File: config.mk
export PLATFORM = asap7
export DESIGN_NAME = instr_decode
export DESIGN_NICKNAME = d
export VERILOG_FILES = /design/src/rtl/instr_decode.sv
export SDC_FILE = /design/constraint.sdc
export NUM_CORES = 1
export LEC_CHECK = 0
export ABC_CLOCK_PERIOD_IN_PS = 919
export BUFFER_PORTS_ARGS = -buffer_cell BUFx3_ASAP7_75t_R
export CORE_UTILIZATION = 59
export CORNER = BC
export DETAILED_ROUTE_END_ITERATION = 10
export PLACE_DENSITY = 0.79
export SETUP_SLACK_MARGIN = 40.0
export SLEW_MARGIN = 20
export SYNTH_ARGS = -nofsm -noshare
export SYNTH_HDL_FRONTEND = slang
export SYNTH_SLANG_ARGS = --single-unit
File: constraint.sdc
# times in ps, capacitances in fF
create_clock -name clk -period 919 [get_ports clk]
set_input_delay 183.8 -clock clk [delete_from_list [all_inputs] [get_ports clk]]
set_output_delay 183.8 -clock clk [all_outputs]
set_load 1 [all_outputs]
File: src/rtl/instr_decode.sv
// Instruction decode stage: register file with write-through bypass,
// opcode decode into one-hot ALU select plus control, operand fetch and
// data-hazard (forwarding select) detection against the previous issue.
// All outputs are registered, one cycle behind instr/instr_valid.
module instr_decode (
   input  logic        clk,
   input  logic        rst,
   input  logic        instr_valid,
   input  logic [15:0] instr,
   input  logic        flush,
   input  logic        wb_en,
   input  logic [3:0]  wb_addr,
   input  logic [15:0] wb_data,
   output logic        is_add,
   output logic        is_sub,
   output logic        is_and,
   output logic        is_or,
   output logic        is_gt,
   output logic        is_eq,
   output logic        is_mem_write,
   output logic        is_reg_write,
   output logic        is_halt,
   output logic        is_branch,
   output logic [15:0] val1,
   output logic [15:0] val2,
   output logic [15:0] val3,
   output logic        is_val1_data_hazard,
   output logic        is_val2_data_hazard,
   output logic        is_mem_data_hazard
);

   // Control vector bit positions: {add,sub,and,or,gt,eq,mem_write,reg_write,halt,branch}
   localparam logic [9:0] C_ADD  = 10'b10_0000_0000;
   localparam logic [9:0] C_EQ   = 10'b00_0001_0000;
   localparam logic [9:0] C_MEMW = 10'b00_0000_1000;
   localparam logic [9:0] C_REGW = 10'b00_0000_0100;
   localparam logic [9:0] C_HALT = 10'b00_0000_0010;
   localparam logic [9:0] C_BR   = 10'b00_0000_0001;

   localparam logic [3:0] OP_LOAD  = 4'd6;
   localparam logic [3:0] OP_STORE = 4'd7;
   localparam logic [3:0] OP_BEQ   = 4'd8;
   localparam logic [3:0] OP_LI    = 4'd9;
   localparam logic [3:0] OP_HALT  = 4'd15;

   logic [15:0] r_regs [16];
   logic [9:0]  r_ctrl;
   logic [15:0] r_val1, r_val2, r_val3;
   logic        r_haz1, r_haz2, r_hazm;
   logic [3:0]  r_last_rd;
   logic        r_last_wr, r_last_load;
   logic        r_halted;

   logic [3:0]  w_op, w_rd, w_rs1, w_rs2;
   logic [15:0] w_rs1_val, w_rs2_val, w_rd_val;
   logic        w_rs1_hit, w_rs2_hit;
   logic [9:0]  w_ctrl;
   logic [15:0] w_val1, w_val2, w_val3;
   logic        w_haz1, w_haz2, w_hazm;
   logic        w_track_wr, w_track_load, w_halted_n;

   assign w_op  = instr[15:12];
   assign w_rd  = instr[11:8];
   assign w_rs1 = instr[7:4];
   assign w_rs2 = instr[3:0];

   // r0 is hard zero; a same-cycle writeback to the read index is passed through
   assign w_rs1_val = (w_rs1 == 4'd0) ? 16'd0 :
                      (wb_en && (wb_addr == w_rs1)) ? wb_data : r_regs[w_rs1];
   assign w_rs2_val = (w_rs2 == 4'd0) ? 16'd0 :
                      (wb_en && (wb_addr == w_rs2)) ? wb_data : r_regs[w_rs2];
   assign w_rd_val  = (w_rd == 4'd0) ? 16'd0 :
                      (wb_en && (wb_addr == w_rd)) ? wb_data : r_regs[w_rd];

   // A source matches the register written by the instruction issued last cycle
   assign w_rs1_hit = r_last_wr && (r_last_rd != 4'd0) && (w_rs1 == r_last_rd);
   assign w_rs2_hit = r_last_wr && (r_last_rd != 4'd0) && (w_rs2 == r_last_rd);

   // Decode the current instruction into next-cycle controls, operands and hazard flags
   always_comb begin
      w_ctrl       = 10'd0;
      w_val1       = 16'd0;
      w_val2       = 16'd0;
      w_val3       = 16'd0;
      w_haz1       = 1'b0;
      w_haz2       = 1'b0;
      w_track_wr   = 1'b0;
      w_track_load = 1'b0;
      w_halted_n   = r_halted;
      if (r_halted) begin
         w_ctrl = C_HALT;
      end else if (instr_valid && !flush) begin
         case (w_op)
            4'd0, 4'd1, 4'd2, 4'd3, 4'd4, 4'd5: begin
               w_ctrl     = C_REGW | (C_ADD >> w_op);
               w_val1     = w_rs1_val;
               w_val2     = w_rs2_val;
               w_val3     = {12'd0, w_rd};
               w_haz1     = w_rs1_hit;
               w_haz2     = w_rs2_hit;
               w_track_wr = 1'b1;
            end
            OP_LOAD: begin
               w_ctrl       = C_ADD | C_REGW;
               w_val1       = w_rs1_val;
               w_val3       = {12'd0, w_rd};
               w_haz1       = w_rs1_hit;
               w_track_wr   = 1'b1;
               w_track_load = 1'b1;
            end
            OP_STORE: begin
               w_ctrl = C_ADD | C_MEMW;
               w_val1 = w_rs1_val;
               w_val2 = w_rs2_val;
               w_haz1 = w_rs1_hit;
               w_haz2 = w_rs2_hit;
            end
            OP_BEQ: begin
               // Execute masks reg_write for branches, so it is not tracked as a writer
               w_ctrl = C_EQ | C_REGW | C_BR;
               w_val1 = w_rs1_val;
               w_val2 = w_rs2_val;
               w_val3 = w_rd_val;
               w_haz1 = w_rs1_hit;
            end
            OP_LI: begin
               w_ctrl     = C_ADD | C_REGW;
               w_val1     = {8'd0, instr[7:0]};
               w_val3     = {12'd0, w_rd};
               w_track_wr = 1'b1;
            end
            OP_HALT: begin
               w_ctrl     = C_HALT;
               w_halted_n = 1'b1;
            end
            default: begin
               w_ctrl = 10'd0;
            end
         endcase
      end else begin
         w_ctrl = 10'd0;
      end
      w_hazm = r_last_load && (w_haz1 || w_haz2);
   end

   // Register file: r0 is never written; writeback proceeds even during a flush
   always_ff @(posedge clk or posedge rst) begin
      if (rst) begin
         for (int i = 0; i < 16; i++) begin
            r_regs[i] <= 16'd0;
         end
      end else if (wb_en && (wb_addr != 4'd0)) begin
         r_regs[wb_addr] <= wb_data;
      end
   end

   // Output, hazard-tracking and halt registers
   always_ff @(posedge clk or posedge rst) begin
      if (rst) begin
         r_ctrl      <= 10'd0;
         r_val1      <= 16'd0;
         r_val2      <= 16'd0;
         r_val3      <= 16'd0;
         r_haz1      <= 1'b0;
         r_haz2      <= 1'b0;
         r_hazm      <= 1'b0;
         r_last_rd   <= 4'd0;
         r_last_wr   <= 1'b0;
         r_last_load <= 1'b0;
         r_halted    <= 1'b0;
      end else begin
         r_ctrl      <= w_ctrl;
         r_val1      <= w_val1;
         r_val2      <= w_val2;
         r_val3      <= w_val3;
         r_haz1      <= w_haz1;
         r_haz2      <= w_haz2;
         r_hazm      <= w_hazm;
         r_last_rd   <= w_track_wr ? w_rd : 4'd0;
         r_last_wr   <= w_track_wr;
         r_last_load <= w_track_load;
         r_halted    <= w_halted_n;
      end
   end

   assign {is_add, is_sub, is_and, is_or, is_gt, is_eq,
           is_mem_write, is_reg_write, is_halt, is_branch} = r_ctrl;
   assign val1                = r_val1;
   assign val2                = r_val2;
   assign val3                = r_val3;
   assign is_val1_data_hazard = r_haz1;
   assign is_val2_data_hazard = r_haz2;
   assign is_mem_data_hazard  = r_hazm;

endmodule

==> results of run 1 <==
worst min-delay path: stages, from the launching register on:
cell,delay [ps]
DFFASRHQNx1,38
INVx1,6
OA21x2,11
kinds of logic (layout without fill, tap and decap cells):
group / Yosys count / count (layout) / synth area share
XOR/XNOR: 19 / 19 / 0.00984
AND/OR/NAND/NOR: 776 / 776 / 0.220
flip-flops: 307 / 307 / 0.374
other: 1 / 307 / 0.000141
AO/OA/AOI/OAI: 875 / 875 / 0.303
buffers and inverters: 468 / 389 / 0.0925
worst paths after layout:
| path | depth (start not counted) | endpoint | slack [ps] |
|---|---|---|---|
| worst max register to register | 4 | val2[11]$_DFF_PP0_ | 689 |
| worst max-delay path | 7 | val1[3]$_DFF_PP0_ | 398 |
| max in group asynchronous | 5 | r_regs[34]$_DFFE_PP0P_ | 582 |
| worst min-delay path | 2 | is_mem_data_hazard$_DFF_PP0_ | 40 |
| worst min register to register | 2 | is_mem_data_hazard$_DFF_PP0_ | 40 |
| min in group asynchronous | 2 | r_regs[190]$_DFFE_PP0P_ | 137 |
routing by layer:
metal | part of all wire | GRT usage | up-vias
M6 | 0.00012 | 0 | 2
M5 | 0.026 | 0.0251 | 5
M4 | 0.21 | 0.0616 | 232
M1 | - | - | 8511
M2 | 0.30 | 0.388 | 13496
M3 | 0.47 | 0.322 | 2845
M7 | 0.00035 | 0 | -
per-stage QoR:
step                area, sq um  hold slack (ps)  worst slack, ps  total power, mW  cells
floorplan                   325             41.5              149             1.18   2752
global placement            322             42.5              402             1.22   2804
detailed placement          322             42.7              401             1.23   2804
CTS                         329             40.7              469             1.61   2836
global route                330             42.3              447             1.66   2841
finish                      330             40.4              398             1.63   2841
power breakdown:
group          internal (mW)  switching [mW]  leakage (nW)  total, mW
registers              0.550           0.108          36.5      0.658
logic                  0.319           0.259           137      0.578
clock network          0.204           0.186          6.82      0.390
total                   1.07           0.553           180       1.63
placed cells by master (no fill, tap or decap), types with 18 or more instances in the layout:
| cell type | instances |
|---|---|
| AND2x2 | 73 |
| AND3x1 | 67 |
| AO21x1 | 151 |
| AO221x1 | 26 |
| AOI22x1 | 18 |
| BUFx3 | 120 |
| DFFASRHQNx1 | 307 |
| INVx1 | 225 |
| NAND2x1 | 465 |
| NOR2x1 | 21 |
| OA211x2 | 289 |
| OA21x2 | 350 |
| OR3x1 | 111 |
| TIEHIx1 | 307 |
area by class of cell:
cell class                 count  area [sq um]  area share
sequential                   307           116       0.353
timing repair buffer         129          12.2      0.0368
multi-input combinational   1670           166       0.503
tie                          307          13.4      0.0407
inverter                     228          10.0      0.0304
tap                          168          4.90      0.0148
clock buffer                  28          6.74      0.0204
clock inverter                 4         0.365     0.00110
flip-flops by register name, indices dropped and copies added, names as in the netlist:
name                 cells
r_last_wr                1
r_last_rd                4
is_mem_data_hazard       1
is_val2_data_hazard      1
r_regs                 240
is_val1_data_hazard      1
r_last_load              1
val3                    16
r_ctrl                  10
val2                    16
val1                    16
==> results.yml, run 1 <==
placed_design:
  dpl.hpwl_mm: 5.35
  gp_congestion: 0.651
  port_buffers: 101
yosys:
  synth_sequential_area_ratio: 0.374
  synth_area_sq_um: 311
  ys_seq_elements: 307
  synth_ff_type: "DFFASRHQNx1"
  yosysTopAreaCell: "DFFASRHQNx1"
  synth_area_per_cell_sq_um: 0.127
  synthCells: 2446
  async_flop_share: 1.00
  synthMostInstantiatedCell: "NAND2x1"
  yosysWarnings: 1
  ys_types: 36
  synth_top_area_frac: 0.374
  synth.top_cells.by_count: "NAND2x1 (465), OA21x2 (350), DFFASRHQNx1 (307)"
  ys_top_cells_by_area: "DFFASRHQNx1 (37%), NAND2x1 (13%), OA21x2 (11%)"
critical_path:
  crit_type: "primary input to flop"
  cp-end-kind: "flop"
  crit_chain: "BUFx3 -> BUFx6f -> OA211x2 -> OA21x2 -> OA21x2 -> OR3x1 -> AO32x1"
  worstPathRequired_ps: 980
  critPathMaxFanout: 106
  crit_family: "compound AO/OA/AOI/OAI gates"
  cp_slowest_cell: "OA211x2"
  cpPeakStageDelay_ps: 70
  cp_num_buf_inv: 2
  arrival_ps: 583
  rr_startpoint: "r_ctrl[1]$_DFF_PP0_"
  crit_top_cell: "OA21x2"
  cp-start-kind: "primary input"
  crit_start: "instr[4]"
sta:
  worstMarginPinSlew_ps: 337
  finalCritPeriodShare: 0.567
  finalHoldViolCount: 0
  fin_crit_ps: 521
  slew_violations: 25
  setup_viol: 0
  slew_headroom: -0.0520
  fmax_ghz: 1.92
  skew_ps: 6.26
  setup_tns_ps: 0
  grt_setup_unrepaired: "no"
floorplan:
  initial_core_util: 0.600
  die_x_um: 25.0
  rows: 84
  die_h_um: 25.0
  fp.coreArea_sq_um: 519
  die_area_sq_um: 624
  num_io_pins: 102
cells_and_area:
  fill_cells: 2738
  synthToLayoutAreaGrowth_pct: 6.03
  drive_above_1_share: 0.340
  fin_util: 0.636
  antenna_cells: 0
  finish.net_count: 2702
pwr:
  powerDensity_mw_per_mm2: 4930
  ir_worst_vdd_v: 0.00160
  leakage_nw: 180
cts:
  clockBufferDepth: 3
  insertion_delay_ps: 69
  htreeDepth: 1
  clk_pin_slew_ps: 14
  cts_sinks: 307
  cts_hold_buf: 0
  cts_tree: "built"
  post-cts-setup-buffer-count: 0
  cts_resized: 0
  cts_made_buffers: 18
  clockRootBuffer: "BUFx8"
global_route:
  grt_max_degree: 118
  grt_pass1_vias: 21301
  grt_pass1_wl_mm: 12.6
  gr-usage-all-layers: 0.162
  gr-total-overflow: 0
routing:
  routed_via_density: 8.83
  antenna_left: 0
  drc_errors: 0
  wl_m2_mm: 2.54
  routed_wl_mm: 8.62
  wl_m3_mm: 4.02
  wl_per_cell_um: 3.03
  wl_m4_mm: 1.83
  drt_iter0_drc: 886
  drt_first_pass_iters: 4
  via_count: 25091
outcome:
  violations: "max-slew violations"
  outcome: "finished, violations left"
worst_hold_path:
  min_from: "r_last_load$_DFF_PP0_"
  min_path_type: "flop to flop"
run:
  maxCapViolations: 0
Power figures use the tool's default switching activity.
==> inputs of run 2 (changes only) <==
--- a/config.mk
+++ b/config.mk
@@ -5,12 +5,12 @@
 export SDC_FILE = /design/constraint.sdc
 export NUM_CORES = 1
 export LEC_CHECK = 0
-export ABC_CLOCK_PERIOD_IN_PS = 919
+export ABC_CLOCK_PERIOD_IN_PS = 440
 export BUFFER_PORTS_ARGS = -buffer_cell BUFx3_ASAP7_75t_R
-export CORE_UTILIZATION = 59
+export CORE_UTILIZATION = 57
 export CORNER = BC
 export DETAILED_ROUTE_END_ITERATION = 10
-export PLACE_DENSITY = 0.79
+export PLACE_DENSITY = 0.8
 export SETUP_SLACK_MARGIN = 40.0
 export SLEW_MARGIN = 20
 export SYNTH_ARGS = -nofsm -noshare
==> constraint.sdc (replaced) <==
# times in ps, capacitances in fF
create_clock -name clk -period 440 [get_ports clk]
set_input_delay 88 -clock clk [delete_from_list [all_inputs] [get_ports clk]]
set_output_delay 88 -clock clk [all_outputs]
set_load 1 [all_outputs]
==> results.yml, run 2 (synthesis gave the netlist of run 1 again) <==
sta:
  skew_ps: 6.27
  worstMarginPinSlew_ps: 261
  fmax_ghz: 3.10
  setup_viol: 0
  finalHoldViolCount: 0
  slew_headroom: 0.184
  fin_crit_ps: 322
  grt_setup_unrepaired: "no"
  slew_violations: 0
  finalCritPeriodShare: 0.732
  setup_tns_ps: 0
critical_path:
  cp-end-kind: "flop"
  worstPathRequired_ps: 492
  crit_type: "primary input to flop"
  arrival_ps: 374
  ff2ff_path_depth: 5
  critPathMaxFanout: 81
  cp-start-kind: "primary input"
cells_and_area:
  drive_above_1_share: 0.347
  synthToLayoutAreaGrowth_pct: 6.98
  largest_register_ffs: 240
  stdcell_area_sq_um: 333
  fill_cells: 2719
  fin_cells: 2872
  final_common_cell: "NAND2x1"
  mostFrequentLayoutCells: "NAND2x1 (465), OA21x2 (350), DFFASRHQNx1 (307), TIEHIx1 (307), OA211x2 (289)"
  antenna_cells: 0
  regMostFlops: "r_regs"
  finish.net_count: 2729
floorplan:
  rows: 86
  die_h_um: 25.4
  die_x_um: 25.4
  initial_core_util: 0.575
  num_io_pins: 102
  fp.coreArea_sq_um: 542
  die_area_sq_um: 644
global_route:
  grt_pass1_wl_mm: 12.5
  gr-usage-all-layers: 0.154
  gr-total-overflow: 0
  grt_max_degree: 131
  grt_pass1_vias: 21218
worst_hold_path:
  min_path_type: "primary input to async pin"
placed_design:
  dpl_cell_area_sq_um: 325
  dpl.hpwl_mm: 5.68
  port_buffers: 101
  placedCellCount: 2839
  gp_congestion: 0.633
pwr:
  ir_worst_vdd_v: 0.00373
  powerDensity_mw_per_mm2: 10300
  leakage_nw: 182
cts:
  cts_sinks: 307
  htreeDepth: 1
  clockBufferDepth: 3
  cts_hold_buf: 0
  insertion_delay_ps: 70
  cts_resized: 0
  cts_tree: "built"
  clockRootBuffer: "BUFx8"
  clk_pin_slew_ps: 13
  post-cts-setup-buffer-count: 0
  cts_made_buffers: 18
routing:
  via_count: 25262
  antenna_left: 0
  drt_first_pass_iters: 4
  drc_errors: 0
  drt_iter0_drc: 944
  wl_per_cell_um: 2.96
  routed_wl_mm: 8.51
  routed_via_density: 8.80
run:
  maxCapViolations: 0
outcome:
  outcome: "finished, final reports clean"
-- run 2: cell count changes in the layout (fill, tap and decap cells not counted), sizes merged --
cell and delta:
INV +2, BUF +25
-- run 2: metrics by stage --
step	hold slack, ps	worst slack [ps]	util	power, mW
finish	20.9	118	0.615	3.43
global route	18.8	140	0.615	3.50
CTS	28.5	168	0.614	3.40
detailed placement	42.5	98.2	0.601	2.58
global placement	42.0	102	0.601	2.56
floorplan	41.5	62.5	-	2.45
-- run 2: power by group --
group / leakage, nW / total [mW] / internal [mW] / switching [mW]
sequential: 36.5 / 1.38 / 1.15 / 0.232
combinational: 139 / 1.21 / 0.669 / 0.543
clock: 7.22 / 0.840 / 0.448 / 0.391
-- run 2: final timing paths --
kind,from,to,slack (ps)
setup / recovery,instr[4],val1[11]$_DFF_PP0_,118
hold / removal,rst,r_regs[238]$_DFFE_PP0P_,21
setup reg to reg,r_ctrl[1]$_DFF_PP0_,val3[10]$_DFF_PP0_,214
hold reg to reg,r_last_load$_DFF_PP0_,is_mem_data_hazard$_DFF_PP0_,39
max in group asynchronous,rst,r_regs[102]$_DFFE_PP0P_,254
min in group clk,instr[13],r_last_load$_DFF_PP0_,33
-- run 2: area by class of cell --
| class | instances | area [sq um] | area share |
|---|---|---|---|
| clock buffers | 26 | 6.91 | 0.0208 |
| tie cells | 307 | 13.4 | 0.0403 |
| flip-flops and latches | 307 | 116 | 0.349 |
| clock inverters | 6 | 0.525 | 0.00158 |
| well taps | 172 | 5.02 | 0.0151 |
| inverters | 228 | 10.1 | 0.0303 |
| multi-input cells | 1670 | 166 | 0.499 |
| repair buffers | 156 | 14.6 | 0.0439 |
-- run 2: critical path, cell delays in order --
cell and delay (ps):
BUFx3 13, BUFx6f 16, OA211x2 70, NAND2x1 41, OA211x2 31, AO32x1 18, AND2x2 15
-- run 2: metal layers --
metal	wire length, um	part of all wire	vias to the layer above	track usage
M1	-	-	8565	-
M2	2610	0.31	13614	0.376
M3	4020	0.47	2855	0.308
M4	1670	0.20	224	0.0474
M5	207	0.024	4	0.0219
M6	9	0.0011	0	0
M7	0	0	-	0
==> inputs of run 3 (changes only) <==
--- a/config.mk
+++ b/config.mk
@@ -5,7 +5,7 @@
 export SDC_FILE = /design/constraint.sdc
 export NUM_CORES = 1
 export LEC_CHECK = 0
-export ABC_CLOCK_PERIOD_IN_PS = 440
+export ABC_CLOCK_PERIOD_IN_PS = 290
 export BUFFER_PORTS_ARGS = -buffer_cell BUFx3_ASAP7_75t_R
 export CORE_UTILIZATION = 57
 export CORNER = BC
==> constraint.sdc (replaced) <==
# times in ps, capacitances in fF
create_clock -name clk -period 290 [get_ports clk]
set_input_delay 58 -clock clk [delete_from_list [all_inputs] [get_ports clk]]
set_output_delay 58 -clock clk [all_outputs]
set_load 1 [all_outputs]
==> results.yml, run 3 (synthesis gave the netlist of run 1 again) <==
cts:
  cts_hold_buf: 2
  cts_resized: 0
  cts_sinks: 307
  cts_tree: "built"
  htreeDepth: 1
  clockRootBuffer: "BUFx8"
  clockBufferDepth: 3
  clk_pin_slew_ps: 14
  cts_made_buffers: 18
  insertion_delay_ps: 73
  post-cts-setup-buffer-count: 0
cells_and_area:
  drive_above_1_share: 0.360
  synthToLayoutAreaGrowth_pct: 9.06
  fill_cells: 2750
  regArea_sq_um: 116
  fin_util: 0.627
  final_common_cell: "NAND2x1"
  largest_register_ffs: 240
  antenna_cells: 0
  multi_input_area_sq_um: 166
  finish.net_count: 2782
  regMostFlops: "r_regs"
  mostFrequentLayoutCells: "NAND2x1 (465), OA21x2 (350), DFFASRHQNx1 (307), TIEHIx1 (307), OA211x2 (289)"
pwr:
  ir_worst_vdd_v: 0.00537
  powerDensity_mw_per_mm2: 15400
  leakage_nw: 189
critical_path:
  cp_num_buf_inv: 0
  crit_type: "flop to flop"
  crit_chain: "AND3x1 -> AND5x1 -> AND2x2 -> OA21x2 -> AO21x1"
  crit_family: "simple AND/OR/NAND/NOR gates"
  arrival_ps: 283
  reg2reg_slack_ps: 61
  critPathMaxFanout: 16
  rr_startpoint: "r_ctrl[1]$_DFF_PP0_"
  worstPathRequired_ps: 344
  cp-end-kind: "flop"
  r2r-end: "val3[3]$_DFF_PP0_"
  ff2ff_path_depth: 5
  cp-start-kind: "flop"
  cpPeakStageDelay_ps: 49
  cp_slowest_cell: "AND3x1"
sta:
  fmax_ghz: 4.36
  worstMarginPinSlew_ps: 161
  setup_viol: 0
  finalCritPeriodShare: 0.791
  grt_setup_unrepaired: "no"
  slew_violations: 0
  skew_ps: 8.13
  finalHoldViolCount: 0
  fin_crit_ps: 229
  slew_headroom: 0.498
  setup_tns_ps: 0
worst_hold_path:
  min_from: "instr[14]"
  hold-path-cell-count: 2
  min_path_type: "primary input to flop"
  hold_path_end: "r_ctrl[5]$_DFF_PP0_"
placed_design:
  dpl.hpwl_mm: 5.95
  gp_congestion: 0.630
  port_buffers: 101
routing:
  drt_iter0_drc: 896
  wl_m4_mm: 1.62
  wl_m2_mm: 2.59
  routed_wl_mm: 8.67
  via_count: 25514
  wl_m3_mm: 4.20
  drc_errors: 0
  wl_per_cell_um: 2.96
  antenna_left: 0
  drt_first_pass_iters: 7
  routed_via_density: 8.72
floorplan:
  die_x_um: 25.4
  die_h_um: 25.4
  rows: 86
  num_io_pins: 102
  die_area_sq_um: 644
  initial_core_util: 0.575
  fp.coreArea_sq_um: 542
global_route:
  grt_pass1_vias: 21834
  gr-usage-all-layers: 0.157
  grt_max_degree: 84
  gr-total-overflow: 0
  grt_pass1_wl_mm: 12.7
run:
  maxCapViolations: 0
outcome:
  outcome: "finished, final reports clean"
==> run 3: cell types whose count changed in the layout (fill, tap and decap cells not counted), moves of 2 or more <==
cell	change
INVx3	-2
INVx5	+2
CKINVDCx6p67	+2
BUFx3	+34
BUFx6f	+17
==> run 3: layout make-up <==
class	count	area share
inverters	228	0.0297
clock buffers	23	0.0194
clock inverters	9	0.00472
tie cells	307	0.0396
flip-flops and latches	307	0.343
repair buffers	209	0.0599
well taps	172	0.0148
multi-input cells	1670	0.489
==> run 3: how the worst max path moves through the flow <==
stage | from | to | slack [ps] | cells after the start
floorplan | rst | is_mem_data_hazard$_DFF_PP0_ | 43 | 1
global placement | instr[1] | val2[0]$_DFF_PP0_ | 16 | 8
detailed placement | instr[1] | val2[0]$_DFF_PP0_ | 14 | 8
CTS | r_ctrl[1]$_DFF_PP0_ | val3[10]$_DFF_PP0_ | 62 | 5
global route | r_ctrl[1]$_DFF_PP0_ | val3[3]$_DFF_PP0_ | 54 | 5
finish | r_ctrl[1]$_DFF_PP0_ | val3[3]$_DFF_PP0_ | 61 | 5
==> run 3: worst register-to-register path, delay by kind of cell, from the launching register on <==
| kind | cells | stage delay, ps |
|---|---|---|
| AOI/OAI and AO/OA | 2 | 41 |
| DFF | 1 | 43 |
| and+or+nand+nor | 3 | 130 |
==> run 3: metrics by stage <==
stage	power [mW]	setup slack, ps	hold WS, ps	cells	instance area, sq um
2_1_floorplan	3.71	42.6	41.5	2752	325
3_3_place_gp	3.90	15.9	42.1	2891	331
3_5_place_dp	3.93	14.3	43.1	2891	331
4_1_cts	5.20	62.0	0.154	2925	340
5_1_grt	5.35	53.8	0.225	2925	340
6_report	5.24	60.7	5.06	2925	340
==> run 3: layer usage <==
metal	track usage	vias up	share of wire
M7	0	-	0
M6	0	0	0.0013
M5	0.0311	14	0.029
M4	0.0452	245	0.19
M3	0.322	2753	0.48
M2	0.371	13831	0.30
M1	-	8671	-
==> run 3: report_power, final <==
group          leakage [nW]  internal, mW  switching, mW  total, mW
clock                  7.37         0.670          0.618       1.29
combinational           145          1.02          0.828       1.85
sequential             36.5          1.74          0.355       2.10
total                   189          3.44           1.80       5.24
